`src/rtl/reg_file_2w2r.sv`:
```
// Two-write, two-read register file with registered reads, optional write-to-read
// forwarding, optional hardwired-zero entry 0, and a built-in clear sequencer that
// zeroes every entry after reset or on request.
module reg_file_2w2r #(
    parameter int unsigned DATA_W    = 8,
    parameter int unsigned ADDR_W    = 5,
    parameter bit          REG0_ZERO = 1'b1,
    parameter bit          BYPASS    = 1'b1
) (
    input  logic              clk,
    input  logic              rst,
    input  logic              clr_req,
    output logic              ready,
    input  logic              we0,
    input  logic [ADDR_W-1:0] waddr0,
    input  logic [DATA_W-1:0] wdata0,
    input  logic              we1,
    input  logic [ADDR_W-1:0] waddr1,
    input  logic [DATA_W-1:0] wdata1,
    input  logic [ADDR_W-1:0] raddr1,
    input  logic [ADDR_W-1:0] raddr2,
    output logic [DATA_W-1:0] rdata1,
    output logic [DATA_W-1:0] rdata2
);

    localparam int unsigned     DEPTH   = 2 ** ADDR_W;
    // One spare bit on the pointer so the terminal compare never aliases with a wrap.
    localparam logic [ADDR_W:0] LastIdx = (ADDR_W + 1)'(DEPTH - 1);
    localparam logic [ADDR_W:0] PtrOne  = (ADDR_W + 1)'(1);

    localparam logic [0:0] StIdle  = 1'b0;
    localparam logic [0:0] StClear = 1'b1;

    logic [DATA_W-1:0] mem [DEPTH];

    logic [0:0]        stateQ, stateD;
    logic [ADDR_W:0]   cptrQ, cptrD;
    logic              writeOk;
    logic              commit0, commit1;
    logic [DATA_W-1:0] rdNext1, rdNext2;

    // A clear request takes priority over the writes presented on the same edge.
    assign writeOk = (stateQ == StIdle) && !clr_req;
    assign commit0 = writeOk && we0 && !(REG0_ZERO && (waddr0 == '0));
    assign commit1 = writeOk && we1 && !(REG0_ZERO && (waddr1 == '0));

    assign ready = (stateQ == StIdle);

    // Clear sequencer: IDLE waits for a request, CLEAR walks cptr over every entry.
    always_comb begin
        stateD = stateQ;
        cptrD  = cptrQ;
        case (stateQ)
            StIdle: begin
                if (clr_req) begin
                    stateD = StClear;
                    cptrD  = '0;
                end
            end
            StClear: begin
                if (cptrQ == LastIdx) begin
                    stateD = StIdle;
                    cptrD  = '0;
                end else begin
                    cptrD = cptrQ + PtrOne;
                end
            end
            default: begin
                stateD = StClear;
                cptrD  = '0;
            end
        endcase
    end

    // Sequencer state; reset restarts the clear from entry 0.
    always_ff @(posedge clk or posedge rst) begin
        if (rst) begin
            stateQ <= StClear;
            cptrQ  <= '0;
        end else begin
            stateQ <= stateD;
            cptrQ  <= cptrD;
        end
    end

    // Storage array: cleared one entry per edge, else written with port 1 winning a tie.
    always_ff @(posedge clk) begin
        if (stateQ == StClear) begin
            mem[cptrQ[ADDR_W-1:0]] <= '0;
        end else begin
            if (commit0) mem[waddr0] <= wdata0;
            if (commit1) mem[waddr1] <= wdata1;
        end
    end

    // Read-side next values, with forwarding of same-edge writes when enabled.
    always_comb begin
        rdNext1 = mem[raddr1];
        rdNext2 = mem[raddr2];
        if (BYPASS) begin
            if (commit0 && (waddr0 == raddr1)) rdNext1 = wdata0;
            if (commit1 && (waddr1 == raddr1)) rdNext1 = wdata1;
            if (commit0 && (waddr0 == raddr2)) rdNext2 = wdata0;
            if (commit1 && (waddr1 == raddr2)) rdNext2 = wdata1;
        end
        if (REG0_ZERO && (raddr1 == '0)) rdNext1 = '0;
        if (REG0_ZERO && (raddr2 == '0)) rdNext2 = '0;
        if (stateQ == StClear) begin
            rdNext1 = '0;
            rdNext2 = '0;
        end
    end

    // Registered read outputs.
    always_ff @(posedge clk or posedge rst) begin
        if (rst) begin
            rdata1 <= '0;
            rdata2 <= '0;
        end else begin
            rdata1 <= rdNext1;
            rdata2 <= rdNext2;
        end
    end

endmodule

```
`config.mk`:
```
export PLATFORM = asap7
export DESIGN_NAME = reg_file_2w2r
export DESIGN_NICKNAME = d
export VERILOG_FILES = /design/src/rtl/reg_file_2w2r.sv
export SDC_FILE = /design/constraint.sdc
export NUM_CORES = 1
export LEC_CHECK = 0
export ABC_AREA = 0
export BUFFER_PORTS_ARGS = -buffer_cell BUFx2_ASAP7_75t_R
export CAP_MARGIN = 15
export CORE_ASPECT_RATIO = 2
export CORE_UTILIZATION = 55
export CORNER = BC
export CTS_CLUSTER_SIZE = 28
export DETAILED_ROUTE_END_ITERATION = 10
export GPL_TIMING_DRIVEN = 0
export PLACE_DENSITY = 0.71
export SETUP_SLACK_MARGIN = 2.0
export SYNTH_ARGS = -nofsm -noshare
export SYNTH_HDL_FRONTEND = slang
export SYNTH_SLANG_ARGS = --single-unit
```
`constraint.sdc`:
```
# times in ps, capacitances in fF
create_clock -name clk -period 296 [get_ports clk]
set_clock_uncertainty 5 [all_clocks]
set_input_delay 0 -clock clk [delete_from_list [all_inputs] [get_ports clk]]
set_output_delay 0 -clock clk [all_outputs]
set_load 2 [all_outputs]
```
==> metrics.yaml, run 1 <==
overflow: 0
grt_pass1_wl_um: 15900
setup_tns_ps: 0
clkTransAtPathRegs_ps: 16
yosysSeqAreaShare_pct: 28.5
via_count: 26944
peakVddDrop_mv: 15.8
hold_viol_final: 0
die_width_um: 18.3
synth_area_per_cell_um2: 0.115
hp-class: "in2reg"
max_slew_margin_pct: 71.8
h-tree-depth: 1
cp_max_fo: 10
ys_seq_elements: 279
grt_use_m3_pct: 45.9
drt-pass1-iter-count: 4
grt_use_m2_pct: 35.0
rsz0062_at_grt: "false"
drive_above_1_share_pct: 38.9
via_per_inst: 9.01
clock_latency_ps: 71
initial_utilization_pct: 55.6
grtUsagem4_pct: 5.93
setup-violations-final: 0
coreArea_um2: 527
yosysUniqueCellTypes: 38
clock.fmax_ghz: 3.40
io-pin-count: 58
cap_viol_max_count: 0
postRouteAntennaNets: 0
port_buffers: 49
dp_hpwl_um: 9090
fin_nets: 2782
root_buffer: "BUFx8"
outcome: "finished clean"
syn_inst: 2550
numCtsBuffers: 15
wl_per_cell_um: 3.99
worstPathArrival_ps: 353
wl_um: 11900
drt_iter0_drc: 672
row_count: 120
worstMarginPinSlew_ps: 90.3
cts_tree: "done"
end_kind: "register"
busiest_layer: "M3"
clock_sinks: 279
finalCritPeriodShare_pct: 99.5
die_y_um: 34.6
required_ps: 355
cts_max_path_buffers: 3
p_leak_uw: 0.217
fin_ws_ps: 1.45
dieArea_um2: 634
n_antenna_cell: 0
grt_usage_pct: 21.6
area_delta_synth_final_pct: 8.58
finalMaxSlewViolations: 0
critical_path_class: "reg2reg"
grt_max_degree: 27
drc: 0
gp_congestion: 0.787
netlist_area_um2: 293
fin_crit_ps: 295
worst_setup_path_start_kind: "register"
grt_pass1_vias: 23722
powerDensity_mw_per_mm2: 23700
dpl_worst_slack_ps: 1.31
yosysWarnings: 1
cell usage in the layout (no fill, tap or decap), types with 38 or more instances in the layout:
cell type    n
OA222x2     56
INVx1      214
BUFx2      326
BUFx3       38
OA21x2     226
AND2x2     159
NAND2x1    311
OA211x2    132
AND3x1     179
NOR2x1      96
AO21x1     439
DFFHQNx1   256
sequential cells by signal, summed over array words and instances (netlist names):
name and flops:
mem 256, rdata1 8, rdata2 8, cptrQ 6, stateQ 1
metal layers:
metal	vias to the layer above	wire length [µm]
M2	14228	2850
M1	9257	-
M7	-	94
M4	763	1480
M5	44	1640
M3	2622	5840
M6	30	37
worst max-delay path, stage by stage, from the launching register on:
cell and delay [ps]:
DFFASRHQNx1 43, BUFx3 22, BUFx2 29, AND4x1 36, AND4x1 24, BUFx2 25
NOR3x2 23, AO22x1 25, BUFx2 14, AO21x1 19, BUFx2 17
cell families (layout without fill, tap and decap cells):
family / Yosys count / count (layout) / synth area share (%)
compound gates: 942 / 942 / 34.4
xor+xnor: 23 / 23 / 1.26
buf+inv: 437 / 614 / 9.31
flops: 279 / 279 / 28.5
other cells: 1 / 23 / 0.0149
simple gates: 868 / 868 / 26.5
cell type report:
class	count	area, µm²
Buffer	222	17.8
Fill cell	3005	209
Multi-Input combinational cell	1833	182
Tap cell	240	7.00
Clock inverter	5	0.467
Clock buffer	20	5.26
Sequential cell	279	83.4
Timing Repair Buffer	152	11.3
Inverter	215	9.43
Tie cell	23	1.01
power by group:
| group | leakage [µW] | total, µW | switching [µW] | internal (µW) |
|---|---|---|---|---|
| logic | 0.169 | 3390 | 1570 | 1820 |
| registers | 0.0422 | 3110 | 619 | 2490 |
| clock network | 0.00554 | 1040 | 531 | 510 |
synth_stat cells, drive strengths merged:
| cell | count | area share, % |
|---|---|---|
| AND2 | 159 | 4.8 |
| AND3 | 179 | 5.3 |
| AND4 | 7 | 0.24 |
| AND5 | 6 | 0.24 |
| AO21 | 439 | 13 |
| AO22 | 12 | 0.54 |
| AO222 | 4 | 0.24 |
| AO32 | 13 | 0.52 |
| AOI211 | 29 | 1.7 |
| BUF | 222 | 6.1 |
| DFFASRHQN | 23 | 3.0 |
| DFFHQN | 256 | 25 |
| INV | 215 | 3.2 |
| NAND2 | 317 | 9.6 |
| NAND3 | 1 | 0.055 |
| NOR2 | 96 | 2.9 |
| NOR3 | 3 | 0.16 |
| OA21 | 226 | 7.9 |
| OA211 | 132 | 5.3 |
| OA22 | 2 | 0.10 |
| OA222 | 56 | 3.3 |
| OA31 | 13 | 0.97 |
| OA33 | 4 | 0.20 |
| OAI21 | 10 | 0.40 |
| OAI22 | 2 | 0.10 |
| OR2 | 35 | 1.0 |
| OR3 | 25 | 0.78 |
| OR4 | 29 | 1.0 |
| OR5 | 11 | 0.44 |
| TIEHI | 1 | 0.015 |
| XNOR2 | 22 | 1.2 |
| XOR2 | 1 | 0.055 |
worst paths after layout:
check                                    startpoint                   end  slack (ps)  depth (start not counted)
worst min-delay path                      wdata1[4]  mem[27][4]$_DFFE_PP_           2                          6
max in group asynchronous                       rst   rdata1[2]$_DFF_PP0_         233                          9
worst min register to register  mem[0][3]$_DFFE_PP_   mem[0][3]$_DFFE_PP_          33                          1
worst max-delay path               stateQ$_DFF_PP1_   rdata1[4]$_DFF_PP0_           1                         10
worst max register to register     stateQ$_DFF_PP1_   rdata1[4]$_DFF_PP0_           1                         10
min in group asynchronous                       rst      stateQ$_DFF_PP1_           7                          9
stage by stage:
step	std cells	util [%]	area, µm²	power, µW	hold slack, ps
after CTS	2976	60.1	317	7420	0.0127
after global placement	2861	57.8	304	6350	17.6
after floorplan	2572	-	294	5820	1.51
final	2989	60.4	318	7540	2.29
after global routing	2989	60.4	318	7640	1.27
after detailed placement	2861	57.8	304	6390	17.9
repair_timing:
action,in CTS,in global routing
hold buffers,90,0
cloned,0,0
endpoints found under the hold margin,133,0
setup endpoints to repair,1,12
setup buffers,0,13
resized for setup,1,2
Power figures use the tool's default switching activity.
==> run 2: changes to the inputs <==
--- a/config.mk
+++ b/config.mk
@@ -9,6 +9,7 @@
 export BUFFER_PORTS_ARGS = -buffer_cell BUFx2_ASAP7_75t_R
 export CAP_MARGIN = 15
 export CORE_ASPECT_RATIO = 2
+export CORE_MARGIN = 0.75
 export CORE_UTILIZATION = 55
 export CORNER = BC
 export CTS_CLUSTER_SIZE = 28
==> run 2 against run 1 <==
Register-to-register slack gained 2 ps. Fmax up 0.64%. Routed wire length shrank 0.32%. Sequential share of layout area barely moved. Critical path type unchanged. Sequential power about the same.
==> metrics.yaml, run 2 (synthesis results as in run 1) <==
h-tree-depth: 1  # unchanged
powerDensity_mw_per_mm2: 23700  # about the same
required_ps: 355  # about the same
fin_nets: 2778  # -0.14%
fin_crit_ps: 293  # -1.87 ps
p_leak_uw: 0.217  # -0.19%
utilization_pct: 60.4  # about the same
root_buffer: "BUFx8"
cts_max_path_buffers: 3  # unchanged
numCtsBuffers: 15  # unchanged
crit_slowest_cell: "DFFASRHQNx1"
whs_ps: 4.28  # +1.99 ps
m2_length_um: 2780  # -2.3%
clock.fmax_ghz: 3.42  # +0.64%
io-pin-count: 58  # unchanged
via_count: 26904  # -0.15%
regMostFlops: "mem"
drc: 0  # unchanged
initial_utilization_pct: 55.6  # unchanged
cap_viol_max_count: 0  # unchanged
grt_pass1_vias: 23472  # -1.1%
cts_tree: "done"
cp_max_fo: 10  # unchanged
n_antenna_cell: 0  # unchanged
dp.cells: 2861  # unchanged
wl_per_cell_um: 3.98  # -0.19%
grt_pass1_wl_um: 15800  # -0.41%
dp_hpwl_um: 9070  # -0.22%
postRouteAntennaNets: 0  # unchanged
setup_tns_ps: 0  # unchanged
coreArea_um2: 527  # unchanged
maxUsedRoutingLayer: "M7"
setup-violations-final: 0  # unchanged
rsz0062_at_grt: "false"
critical_path_class: "reg2reg"
top_regs: "mem (256), rdata1 (8), rdata2 (8)"
dieArea_um2: 608  # -4.1%
overflow: 0  # unchanged
end_kind: "register"
area_delta_synth_final_pct: 8.58  # about the same
clock_sinks: 279  # unchanged
drt-pass1-iter-count: 6  # +2
grt_usage_pct: 22.7  # +1.1 points
crit_top_cell: "BUFx2"
peakVddDrop_mv: 18.2  # +16%
die_width_um: 17.8  # -2.7%
fin_cells: 2985  # -0.13%
die_y_um: 34.1  # -1.4%
drive_above_1_share_pct: 38.8  # -0.089 points
hp-class: "in2reg"
worstPathArrival_ps: 352  # about the same
via_per_inst: 9.01  # about the same
hold_viol_final: 0  # unchanged
outcome: "finished clean"
max_slew_margin_pct: 73.9  # +2.2 points
path_cells: "BUFx3 -> BUFx2 -> AND4x1 -> AND4x1 -> BUFx2 -> NOR3x2 -> AO22x1 -> BUFx2 -> AO21x1 -> BUFx2"
grt_max_degree: 28  # +3.7%
finalCritPeriodShare_pct: 98.9  # -0.63 points
worstMarginPinSlew_ps: 83.4  # -6.97 ps
port_buffers: 49  # unchanged
largest_reg_flops: 256  # unchanged
clock_latency_ps: 73  # +2 ps
row_count: 120  # unchanged
finalMaxSlewViolations: 0  # unchanged
gp_congestion: 0.809  # +2.8%
wl_um: 11900  # -0.32%
dr_wl_m3_um: 5910  # +1.3%
layout_commonest_cell: "AO21x1"
drt_iter0_drc: 669  # -0.45%
worst_setup_path_start_kind: "register"
slowest_delay_ps: 42  # about the same
clkTransAtPathRegs_ps: 15  # about the same
wl_m4_um: 1470  # -0.54%
final_cell_mix: "AO21x1, BUFx2, NAND2x1, DFFHQNx1, OA21x2"
[run 2: area by class of cell]
class                   instances  area, µm²
plain buffers                 221       17.8
clock buffers                  21       5.38
clock inverters                 4      0.685
fillers                      3070        209
inverters                     215       9.43
multi-input cells            1833        182
flip-flops and latches        279       83.4
well taps                     240       7.00
tie cells                      23       1.01
repair buffers                149       11.0
[run 2: final timing paths]
check	start	slack [ps]	end	depth (start not counted)
max	stateQ$_DFF_PP1_	3	rdata1[4]$_DFF_PP0_	10
min	wdata1[4]	4	mem[1][4]$_DFFE_PP_	6
max reg2reg	stateQ$_DFF_PP1_	3	rdata1[4]$_DFF_PP0_	10
min reg2reg	mem[0][4]$_DFFE_PP_	33	mem[0][4]$_DFFE_PP_	1
max in group asynchronous	rst	230	rdata1[0]$_DFF_PP0_	9
min in group asynchronous	rst	10	stateQ$_DFF_PP1_	9
[run 2: repair_timing]
item,CTS,global route
setup buffers,0,10
hold buffers,90,0
pin swaps,0,0
endpoints found under the hold margin,143,0
setup endpoints to repair,1,14
resized for setup,1,2
[run 2: worst max-delay path: cells and delay by family, from the launching register on]
family	cells	cell delay [ps]
AND/OR/NAND/NOR	3	84
buffers and inverters	5	107
flip-flops	1	42
AO/OA/AOI/OAI	2	43
[run 2: layer usage]
layer,vias up,global-route usage (%)
M7,-,0.422
M6,8,0.0103
M5,35,19.4
M4,804,6.22
M3,2711,49.3
M2,14097,35.8
M1,9249,-
[run 2: through the flow]
step                instance area [µm²]  setup WS (ps)  power [µW]
CTS                                 317           3.44        7430
floorplan                           294           27.9        5820
global placement                    304           3.15        6350
detailed placement                  304           2.08        6390
global route                        318           2.21        7640
finish                              318           3.32        7540
[run 2: report_power, final]
part           internal, µW  leakage [µW]  switching (µW)
sequential             2490        0.0422             621
clock                   519       0.00567             536
combinational          1810         0.169            1560
